===== src/rtl/lsu_pkg.sv =====
// lsu_pkg: size codes, FSM encoding and alignment rule shared by the load/store unit.
package lsu_pkg;

  typedef enum logic [1:0] {
    SZ_BYTE = 2'b00,
    SZ_HALF = 2'b01,
    SZ_WORD = 2'b10,
    SZ_ILL  = 2'b11
  } size_e;

  typedef enum logic [2:0] {
    IDLE,
    RD_ADDR,
    RD_DATA,
    WR,
    RESP
  } state_e;

  function automatic logic misaligned(input logic [1:0] size, input logic [1:0] lane);
    return size == SZ_ILL || (size == SZ_HALF && lane[0]) || (size == SZ_WORD && lane != 2'b00);
  endfunction

endpackage


===== src/rtl/load_store_unit_lane.sv =====
// load_store_unit_lane: little-endian lane merge for sub-word stores and lane extraction with extension for loads.
module load_store_unit_lane
  import lsu_pkg::*;
(
  input  logic [31:0] word_i,
  input  logic [1:0]  lane_i,
  input  logic [1:0]  size_i,
  input  logic [31:0] wdata_i,
  input  logic        uns_i,
  output logic [31:0] merged_o,
  output logic [31:0] rdata_o
);

  logic [4:0]  sh;
  logic [31:0] mask;
  logic [15:0] ext;

  always_comb begin
    sh = size_i == SZ_BYTE ? {lane_i, 3'b000} : size_i == SZ_HALF ? {lane_i[1], 4'b0000} : 5'd0;
    mask = size_i == SZ_BYTE ? 32'h0000_00ff << sh : size_i == SZ_HALF ? 32'h0000_ffff << sh : 32'hffff_ffff;
    merged_o = (word_i & ~mask) | ((wdata_i << sh) & mask);
    ext = 16'(word_i >> sh);
    rdata_o = size_i == SZ_BYTE ? {{24{~uns_i & ext[7]}}, ext[7:0]} :
              size_i == SZ_HALF ? {{16{~uns_i & ext[15]}}, ext} : word_i;
  end

endmodule


===== src/rtl/load_store_unit.sv =====
// load_store_unit: sequential byte/half/word load-store controller with read-modify-write in front of a word RAM.
module load_store_unit
  import lsu_pkg::*;
#(
  parameter int ADDR_W = 5,
  parameter int DATA_W = 32
) (
  input  logic              clk,
  input  logic              rst_n,
  input  logic              req_valid,
  output logic              req_ready,
  input  logic              req_write,
  input  logic [1:0]        req_size,
  input  logic              req_unsigned,
  input  logic [ADDR_W+1:0] req_addr,
  input  logic [DATA_W-1:0] req_wdata,
  output logic              resp_valid,
  output logic              resp_err,
  output logic [DATA_W-1:0] resp_rdata,
  output logic              ram_readWrite,
  output logic [ADDR_W-1:0] ram_address,
  output logic [DATA_W-1:0] ram_dataIN,
  input  logic [DATA_W-1:0] ram_dataOUT
);

  state_e              state_q, state_d;
  logic                write_q, uns_q, accept;
  logic [1:0]          size_q, lane_q;
  logic [DATA_W-1:0]   wdata_q, merged, ld_data;
  logic                resp_valid_q, resp_err_q, ram_rw_q;
  logic [DATA_W-1:0]   resp_rdata_q, ram_din_q;
  logic [ADDR_W-1:0]   ram_addr_q;

  load_store_unit_lane u_lane (
    .word_i  (ram_dataOUT),
    .lane_i  (lane_q),
    .size_i  (size_q),
    .wdata_i (wdata_q),
    .uns_i   (uns_q),
    .merged_o(merged),
    .rdata_o (ld_data)
  );

  assign accept = state_q == IDLE && req_valid;

  always_comb begin
    state_d = state_q == IDLE    ? (!req_valid ? IDLE :
                                    misaligned(req_size, req_addr[1:0]) ? RESP :
                                    (req_write && req_size == SZ_WORD) ? WR : RD_ADDR) :
              state_q == RD_ADDR ? RD_DATA :
              state_q == RD_DATA ? (write_q ? WR : RESP) :
              state_q == WR      ? RESP : IDLE;
  end

  // Outputs are registered from the next state so each one is valid for exactly the state it belongs to.
  always_ff @(posedge clk or negedge rst_n) begin
    if (!rst_n) begin
      state_q      <= IDLE;
      write_q      <= 1'b0;
      uns_q        <= 1'b0;
      size_q       <= 2'b00;
      lane_q       <= 2'b00;
      wdata_q      <= '0;
      resp_valid_q <= 1'b0;
      resp_err_q   <= 1'b0;
      resp_rdata_q <= '0;
      ram_rw_q     <= 1'b0;
      ram_addr_q   <= '0;
      ram_din_q    <= '0;
    end else begin
      state_q <= state_d;
      if (accept) begin
        write_q <= req_write;
        uns_q   <= req_unsigned;
        size_q  <= req_size;
        lane_q  <= req_addr[1:0];
        wdata_q <= req_wdata;
      end
      ram_addr_q   <= state_d == IDLE ? '0 : accept ? req_addr[ADDR_W+1:2] : ram_addr_q;
      ram_rw_q     <= state_d == WR;
      ram_din_q    <= state_d != WR ? '0 : accept ? req_wdata : merged;
      resp_valid_q <= state_d == RESP;
      resp_err_q   <= state_d == RESP && accept;
      resp_rdata_q <= (state_q == RD_DATA && !write_q) ? ld_data : '0;
    end
  end

  assign req_ready     = state_q == IDLE && rst_n;
  assign resp_valid    = resp_valid_q;
  assign resp_err      = resp_err_q;
  assign resp_rdata    = resp_rdata_q;
  assign ram_readWrite = ram_rw_q;
  assign ram_address   = ram_addr_q;
  assign ram_dataIN    = ram_din_q;

endmodule


===== config.mk =====
export PLATFORM = ihp-sg13g2
export DESIGN_NAME = load_store_unit
export DESIGN_NICKNAME = d
export VERILOG_FILES = /design/src/rtl/lsu_pkg.sv /design/src/rtl/load_store_unit_lane.sv /design/src/rtl/load_store_unit.sv
export SDC_FILE = /design/constraint.sdc
export NUM_CORES = 1
export LEC_CHECK = 0
export BUFFER_PORTS_ARGS = -buffer_cell sg13g2_buf_2
export CAP_MARGIN = 15
export CORE_MARGIN = 17
export CORE_UTILIZATION = 58
export DETAILED_ROUTE_END_ITERATION = 16
export GPL_TIMING_DRIVEN = 0
export MAX_ROUTING_LAYER = Metal4
export PLACE_DENSITY = 0.88
export SLEW_MARGIN = 20
export SYNTH_ARGS = -nofsm -noshare
export SYNTH_HDL_FRONTEND = slang
export SYNTH_SLANG_ARGS = --single-unit

===== constraint.sdc =====
create_clock -name clk -period 2.63 [get_ports clk]
set_input_delay 0.3945 -clock clk [delete_from_list [all_inputs] [get_ports clk]]
set_output_delay 0.3945 -clock clk [all_outputs]
set_load 0.005 [all_outputs]

After elaboration in Yosys (flattened, before gate mapping)
Cells that the tools add are included.
{"block": "classes", "n_eq_ne": 10, "shift": 4, "muxes": 19, "bitwise_logic": 7, "n_reduce_logical": 15}
{"op": "2-to-1 mux 32 bit", "n": 7}
{"op": "AND 32 bit", "n": 2}
{"op": "inverter 32 bit", "n": 1}
{"op": "OR 32 bit", "n": 1}
{"op": "<< shifter 16 x 5 -> 32 bit (first input constant)", "n": 1}
{"op": "<< shifter 32 x 5 -> 32 bit", "n": 1}
{"op": "<< shifter 8 x 5 -> 32 bit (first input constant)", "n": 1}
{"op": ">> shifter 32 x 5 -> 16 bit", "n": 1}
{"op": "2-to-1 mux 3 bit", "n": 7}
{"op": "2-to-1 mux 5 bit", "n": 4}
{"op": "== test 3 x 2 -> 1 bit (second input constant)", "n": 3}
{"op": "logical AND 1 bit", "n": 7}
{"op": "zero test 3 bit", "n": 2}
{"op": "== test 2 x 1 -> 1 bit (second input constant)", "n": 2}
{"op": "== test 2 bit (second input constant)", "n": 2}
{"op": "nonzero test 2 bit", "n": 2}
{"op": "== test 3 x 1 -> 1 bit (second input constant)", "n": 1}
{"op": "== test 3 bit (second input constant)", "n": 1}
{"op": "inequality test 3 x 2 -> 1 bit (second input constant)", "n": 1}
{"op": "AND 1 bit", "n": 2}
{"op": "zero test 2 bit", "n": 1}
{"op": "logical OR 1 bit", "n": 2}
{"op": "2-to-1 mux 2 bit", "n": 1}
{"op": "zero test 1 bit", "n": 1}
{"op": "inverter 1 bit", "n": 1}
{"block": "word_totals", "ff_bits": 113, "in_bits": 78, "word_cells": 67}

Logic depth before layout (Yosys ltp)
Gate-level depths: netlist (run 1).
{"block": "depth", "depth_word": 11, "mapped_depth": 9, "ltp_nobuf": 5}

Cells and area by module
From an unflattened synthesis (run 1), not the netlist that was laid out.
{"block": "hier_totals", "hier_cells": 622, "area_unflattened_um2": 10503.0}
{"mod": "load_store_unit", "n_inst": 1, "cells_each": 383, "area_each_um2": 8023.3, "seq_area_each_um2": 5486.7}
{"mod": "load_store_unit_lane", "n_inst": 1, "cells_each": 239, "area_each_um2": 2479.7, "seq_area_each_um2": 0.0}

Least setup slack after synthesis (run 1)
No wires, ideal clock.
{"block": "synth_timing", "kind": "in2reg", "start": "in req_valid", "end": "reg ram_din_q[1], in the netlist ram_dataIN[1]", "t_arrival_ps": 1193, "required_ps": 2509, "setup_slack_ps": 1316, "stages": 9, "n_path_buf": 4, "path_cell_list": "inv_1 -> nor4_2 -> buf_4 -> nand4_1 -> buf_4 -> and2_1 -> buf_8 -> buf_16 -> a21oi_2"}
{"block": "synth_via", "elab_chain_len": 4, "word_cells_on_any_way": 6, "cone_classes": "eq/ne: 1; mux: 4; reduce/logical: 1"}
{"item": "start, declared", "line_no": "load_store_unit.sv:10", "source": "input logic req_valid,"}
{"item": "2-to-1 mux 3 bit (2 in a row)", "line_no": "load_store_unit.sv:47", "source": "state_d = state_q == IDLE ? (!req_valid ? IDLE :"}
{"item": "inequality test 3 x 2 -> 1 bit", "line_no": "load_store_unit.sv:81", "source": "ram_din_q <= state_d != WR ? '0 : accept ? req_wdata : merged;"}
{"item": "2-to-1 mux 32 bit *", "line_no": "load_store_unit.sv:81"}
{"item": "end signal, assigned", "line_no": "load_store_unit.sv:81"}
{"item": "end, declared", "line_no": "load_store_unit.sv:31", "source": "logic [DATA_W-1:0] resp_rdata_q, ram_din_q;"}
Mark *: on every way between the ends. The rest lies on a longest branch, timed or not.
A chain may end at the register's enable or synchronous reset.

Worst setup path after layout (run 1)
{"block": "layout_timing", "start": "reg state_q[1]", "end": "reg ram_din_q[13], in the netlist ram_dataIN[13]"}
{"block": "layout_via", "elab_chain_len": 7, "word_cells_on_any_way": 12, "cone_classes": "eq/ne: 4; mux: 6; reduce/logical: 2"}
{"item": "start, declared", "line_no": "load_store_unit.sv:26", "source": "state_e state_q, state_d;"}
{"item": "start signal, assigned", "line_no": "load_store_unit.sv:71", "source": "state_q <= state_d;"}
{"item": "== test 3 x 2 -> 1 bit", "line_no": "load_store_unit.sv:52", "source": "state_q == WR ? RESP : IDLE;"}
{"item": "2-to-1 mux 3 bit", "line_no": "load_store_unit.sv:52"}
{"item": "2-to-1 mux 3 bit", "line_no": "load_store_unit.sv:51", "source": "state_q == RD_DATA ? (write_q ? WR : RESP) :"}
{"item": "2-to-1 mux 3 bit", "line_no": "load_store_unit.sv:50", "source": "state_q == RD_ADDR ? RD_DATA :"}
{"item": "2-to-1 mux 3 bit", "line_no": "load_store_unit.sv:47"}
{"item": "inequality test 3 x 2 -> 1 bit", "line_no": "load_store_unit.sv:81"}
{"item": "2-to-1 mux 32 bit *", "line_no": "load_store_unit.sv:81"}
Marked as above.

==> results.json, run 1 <==
{
  "synth.distinct_cells": 31,
  "drcViolationCount": 0,
  "wl_metal3_um": 10500,
  "worst-path-buf-inv": 8,
  "wl_metal4_um": 2220,
  "wl_per_cell_um": 33.8,
  "timing.slew.headroom": 0.877,
  "drive_gt1_frac": 0.292,
  "crit_arrival_ns": 2.06,
  "crit_start": "state_q[1]",
  "drt_wl_total_um": 25000,
  "syn2layout_area_growth_pct": 22.1,
  "critical_path.slowest_cell": "buf_1",
  "die_x_um": 163,
  "boundaryPins": 151,
  "gr-total-overflow": 0,
  "clock-root-buffer": "buf_4",
  "grt_pass1_vias": 5047,
  "design_area_um2": 11800,
  "postSynthNetCount": 598,
  "clock_skew_ns": 0.0104,
  "nWellTaps": 0,
  "holdWs_ns": 0.220,
  "r2r_cells": 12,
  "diodes": 0,
  "dieArea_um2": 26500,
  "portBuffers": 150,
  "crit_type": "reg2reg",
  "max_freq_mhz": 542,
  "first_pass_iters": 5,
  "crit_path_frequent_cell": "buf_1",
  "hp-class": "in2reg",
  "dr.first_iter.drc_count": 515,
  "cts_tree": "done",
  "fp.dieH_um": 163,
  "cts.sinks": 112,
  "slowest_delay_ns": 0.20,
  "drv_fanout": 1,
  "cts_hold_buf": 0,
  "yosysSeqAreaShare": 0.570,
  "ir_drop_v": 0.00935,
  "cts_resized": 0,
  "start_util": 0.602,
  "worstPathMaxFanout": 8,
  "tns_ns": 0,
  "p_per_area_nw_per_um2": 514,
  "synthCells": 520,
  "clk_pin_slew_worst_paths_ns": 0.04,
  "slew_viol_final": 0,
  "place_worst_setup_slack_ns": 0.571,
  "timing.final.ws_setup_ns": 0.783,
  "placed_cell_area_um2": 11400,
  "ys.flop_type": "dfrbpq_1",
  "htree_levels": 4,
  "yosysWarnings": 1,
  "violations": "fanout limit",
  "outcome": "complete, but fails checks",
  "setup_viol": 0,
  "min_from": "req_addr[2]",
  "grt_usage": 0.175,
  "placementRows": 33,
  "grt_setup_unrepaired": "false",
  "holdPathStages": 3,
  "grt_first_pass_wirelength_um": 36900,
  "wl_metal2_um": 12300,
  "vias": 5063,
  "clk_latency_ns": 0.35,
  "startpoint_type": "flop",
  "syn_area_um2": 9620,
  "ys_ff_latch": 112,
  "critPathTopFamily": "buffers and inverters",
  "antenna_left": 0,
  "syn_area_per_cell_um2": 18.5,
  "tightest_slew_ns": 0.309,
  "fin_util": 0.735,
  "fin_nets": 819,
  "crit_required_ns": 2.84,
  "fp.coreArea_um2": 16000,
  "layout_min_cycle_time_ns": 1.85,
  "clock_path_buffers": 2,
  "viasPerCell": 6.85,
  "worst-path-stages": 12,
  "timing.rr.start": "state_q[1]",
  "cellLeakagePower_nw": 350,
  "cts-buffers-inserted": 17,
  "crit_path_end_kind": "flop",
  "period_share": 0.702,
  "cap_violations": 0,
  "grt_start_max_net_pins": 17,
  "dp_hpwl_um": 20000,
  "place.gp.congestion": 0.646,
  "post_cts.repair.setup_buffers": 0,
  "critical_path.cell_chain": "buf_8 > nor4_2 > buf_4 > buf_1 > nand4_1 > buf_4 > buf_1 > and2_1 > buf_8 > buf_16 > buf_1 > a21oi_2",
  "antenna_found_initial": 0,
  "hold_viol": 0
}
-- state kept, by name (all words and copies together) (netlist names) --
register	cells
wdata_q	32
size_q	2
lane_q	2
resp_valid	1
ram_dataIN	32
resp_rdata	32
state_q	2
uns_q	1
ram_readWrite	1
ram_address	5
resp_err	1
write_q	1
-- layout make-up --
type | count | area [um^2]
Buffer | 42 | 481
Clock buffer | 17 | 392
Fill cell | 685 | 4240
Inverter | 47 | 256
Multi-Input combinational cell | 319 | 3400
Sequential cell | 112 | 5490
Timing Repair Buffer | 202 | 1740
-- power breakdown --
part | internal, mW | switching, mW
registers | 2.94 | 0.168
logic | 0.841 | 1.25
clock network | 0.460 | 0.387
-- worst paths after layout --
check	slack, ns	to
worst min register to register	0.30	ram_address[0]
worst min-delay path	0.22	ram_address[0]
min in group asynchronous	0.55	ram_readWrite
worst max register to register	0.78	ram_dataIN[13]
max in group asynchronous	1.45	resp_rdata[13]
worst max-delay path	0.78	ram_dataIN[13]
-- logic make-up (layout without fill, tap and decap cells) --
kind of cell           after synthesis  in the layout  synth area share
AOI/OAI and AO/OA                  184            184             0.213
buffers and inverters               89            308            0.0766
DFF                                112            112             0.570
muxes                               22             22            0.0415
and+or+nand+nor                    113            113            0.0988
-- synth_stat cells, types with 8 or more instances --
cell / instances / share of area
a22oi_1: 20 / 0.023
mux2_1: 22 / 0.041
and2_1: 8 / 0.0075
a21o_1: 19 / 0.025
buf_1: 19 / 0.014
a221oi_1: 33 / 0.050
o21ai_1: 54 / 0.051
nor2_1: 11 / 0.0083
nand2_1: 60 / 0.045
inv_1: 47 / 0.027
dfrbpq_1: 112 / 0.57
a21oi_1: 41 / 0.039
a21oi_2: 17 / 0.026
buf_2: 13 / 0.012
-- worst register-to-register path, stage delays in order, from the launching register on --
cell      delay (ns)
dfrbpq_1        0.18
buf_8           0.08
nor4_2          0.14
buf_4           0.13
buf_1           0.19
nand4_1         0.15
buf_4           0.11
buf_1           0.14
and2_1          0.12
buf_8           0.10
buf_16          0.08
buf_1           0.20
a21oi_2         0.10
-- cells in the final DEF (no fill, tap or decap), drive strengths merged, types with 7 or more instances in the layout --
| cell | synthesis | final |
|---|---|---|
| dfrbpq | 112 | 112 |
| mux2 | 22 | 22 |
| nand2 | 61 | 61 |
| a21o | 19 | 19 |
| and2 | 8 | 8 |
| nand2b | 7 | 7 |
| o21ai | 54 | 54 |
| nor2 | 17 | 17 |
| inv | 47 | 47 |
| buf | 42 | 261 |
| a22oi | 20 | 20 |
| a221oi | 33 | 33 |
| a21oi | 58 | 58 |
-- metal layers --
layer,vias to the layer above,GRT usage,part of all wire
Metal1,2347,-,-
Metal2,2353,0.325,0.49
Metal3,363,0.183,0.42
Metal4,0,0.0126,0.089
Metal5,-,-,0
-- per-stage QoR --
stage,power (mW),instances
2_1_floorplan,4.38,520
3_3_place_gp,4.92,670
3_5_place_dp,5.13,722
4_1_cts,5.99,739
5_1_grt,6.28,739
6_report,6.04,739
No activity file was read; power rests on OpenSTA's default activity.
==> inputs of run 2 (changes only) <==
- CORE_UTILIZATION: 58 -> 48
- PLACE_DENSITY: 0.88 -> 0.78
- clock period: 2.63 -> 1.61 ns (I/O delays scaled with it)
==> run 2 against run 1 <==
Compared with the run above: the run still ends with fanout limit unresolved; combinational power grew 66%; sequential cell count is the same; sequential share of layout area shrank 1.6 points; critical path depth is the same; worst setup slack lost 0.74 ns; total power grew 79%; global-route usage shrank 2.4 points; non-clock buffer count shrank 2; via count shrank 2.5%; cell area grew 3.4%; clock skew is essentially flat.
==> results.json, run 2 (same netlist as run 1, synthesis figures left out) <==
{
  "p_comb_frac": 0.321,
  "tightest_slew_ns": 0.327,
  "design_area_um2": 12200,
  "hold_viol": 0,
  "holdPathEnd": "ram_address[1]",
  "cts-buffers-inserted": 17,
  "placementRows": 36,
  "cellLeakagePower_nw": 530,
  "boundaryPins": 151,
  "seqPwrFrac": 0.470,
  "antenna_left": 0,
  "max_freq_mhz": 638,
  "p_total_mw": 10.8,
  "switching_share": 0.285,
  "place_worst_setup_slack_ns": -0.352,
  "seqCellArea_um2": 5490,
  "grt_usage": 0.150,
  "drive_gt1_frac": 0.309,
  "setup_viol": 0,
  "timing.slew.headroom": 0.870,
  "cts_hold_buf": 0,
  "start_util": 0.501,
  "timing.final.ws_setup_ns": 0.0435,
  "diodes": 0,
  "portBuffers": 150,
  "multi_input_area_um2": 3400,
  "switchingPower_mw": 3.08,
  "period_share": 0.973,
  "cts.sinks": 112,
  "crit_start": "state_q[1]",
  "worstPathMaxFanout": 8,
  "reg2reg_to": "ram_dataIN[17]",
  "holdPathStages": 3,
  "crit_arrival_ns": 1.74,
  "clk_pin_slew_worst_paths_ns": 0.03,
  "cap_violations": 0,
  "crit_type": "reg2reg",
  "p_clk_frac": 0.209,
  "drt_wl_total_um": 25300,
  "ir_drop_v": 0.00772,
  "clock-root-buffer": "buf_8",
  "dp_hpwl_um": 20100,
  "dieArea_um2": 30800,
  "violations": "fanout limit",
  "startpoint_type": "flop",
  "viasPerCell": 6.70,
  "drv_fanout": 1,
  "dr.first_iter.drc_count": 439,
  "min_from": "req_addr[3]",
  "nWellTaps": 0,
  "place.gp.congestion": 0.615,
  "hp-class": "in2reg",
  "antenna_found_initial": 0,
  "first_pass_iters": 5,
  "p_per_area_nw_per_um2": 888,
  "n_fill_cell": 954,
  "rrSetupSlack_ns": 0.04,
  "placed_cell_area_um2": 11300,
  "r2r_cells": 12,
  "layout_commonest_cell": "buf_2",
  "timing.rr.start": "state_q[1]",
  "p_int_mw": 7.71,
  "drcViolationCount": 0,
  "htree_levels": 4,
  "gr-total-overflow": 0,
  "layout_min_cycle_time_ns": 1.57,
  "final_cell_mix": "buf_2 (170), dfrbpq_1 (112), nand2_1 (60)",
  "fp.dieH_um": 176,
  "clock_path_buffers": 2,
  "grt_start_max_net_pins": 17,
  "fin_nets": 817,
  "cts_tree": "done",
  "crit_required_ns": 1.78,
  "vias": 4937,
  "syn2layout_area_growth_pct": 26.3,
  "die_x_um": 176,
  "crit_path_end_kind": "flop",
  "clock_skew_ns": 0.0101,
  "slew_viol_final": 0,
  "wl_per_cell_um": 34.3,
  "grt_first_pass_wirelength_um": 36900,
  "outcome": "complete, but fails checks",
  "grt_pass1_vias": 5093,
  "clk_latency_ns": 0.30,
  "fp.coreArea_um2": 19200
}
## run 2: cell types whose count changed in the layout (fill, tap and decap cells not counted), sizes merged
cell | previous run | this run
buf | 261 | 259
## run 2: layout make-up
| cell class | count | area share |
|---|---|---|
| buffer | 42 | 0.0396 |
| clock buffer | 17 | 0.0617 |
| inverter | 47 | 0.0212 |
| multi-input combinational | 319 | 0.279 |
| sequential | 112 | 0.451 |
| timing repair buffer | 200 | 0.147 |
## run 2: worst max-delay path, cell delays in order, from the launching register on
cell,delay (ns)
dfrbpq_1,0.18
buf_8,0.08
nor4_2,0.14
buf_4,0.13
buf_4,0.11
nand4_1,0.13
buf_4,0.12
buf_4,0.09
and2_1,0.10
buf_8,0.10
buf_16,0.08
buf_8,0.09
nor2_2,0.07
## run 2: power groups by stage
stage	registers, mW	clock network (mW)	logic, mW
finish	5.07	2.26	3.46
global route	5.11	2.37	3.73
CTS	5.06	2.28	3.33
detailed placement	5.09	0	3.29
global placement	5.08	0	3.01
floorplan	5.02	0	2.13
## run 2: timing repair
action / in CTS / in global routing
setup buffers: 0 / 1
gates resized for setup: 8 / 10
endpoints found under the setup margin: 29 / 41
pin swaps: 0 / 2
## run 2: worst max-delay path by stage
stage	cells after the start	slack (ns)	endpoint
after floorplan	9	0.45	ram_dataIN[1]
after global placement	4	-0.40	req_ready
after detailed placement	13	-0.35	ram_dataIN[17]
after CTS	10	0.003	ram_dataIN[6]
after global routing	12	-0.003	ram_dataIN[8]
final	12	0.04	ram_dataIN[17]
## run 2: metrics by stage
stage | cells | setup TNS [ns] | utilization | hold slack, ns
global placement | 670 | -20.21 | 0.572 | 0.276
CTS | 736 | 0 | 0.631 | 0.0917
global route | 737 | -0.00495 | 0.633 | 0.0805
floorplan | 520 | 0 | - | 0.263
detailed placement | 719 | -8.23 | 0.590 | 0.278
finish | 737 | 0 | 0.633 | 0.111
## run 2: routing by layer
metal   global-route usage  wire length, um
Metal3               0.168            11200
Metal2               0.273            12600
Metal4             0.00409             1520
Metal5                   -                0
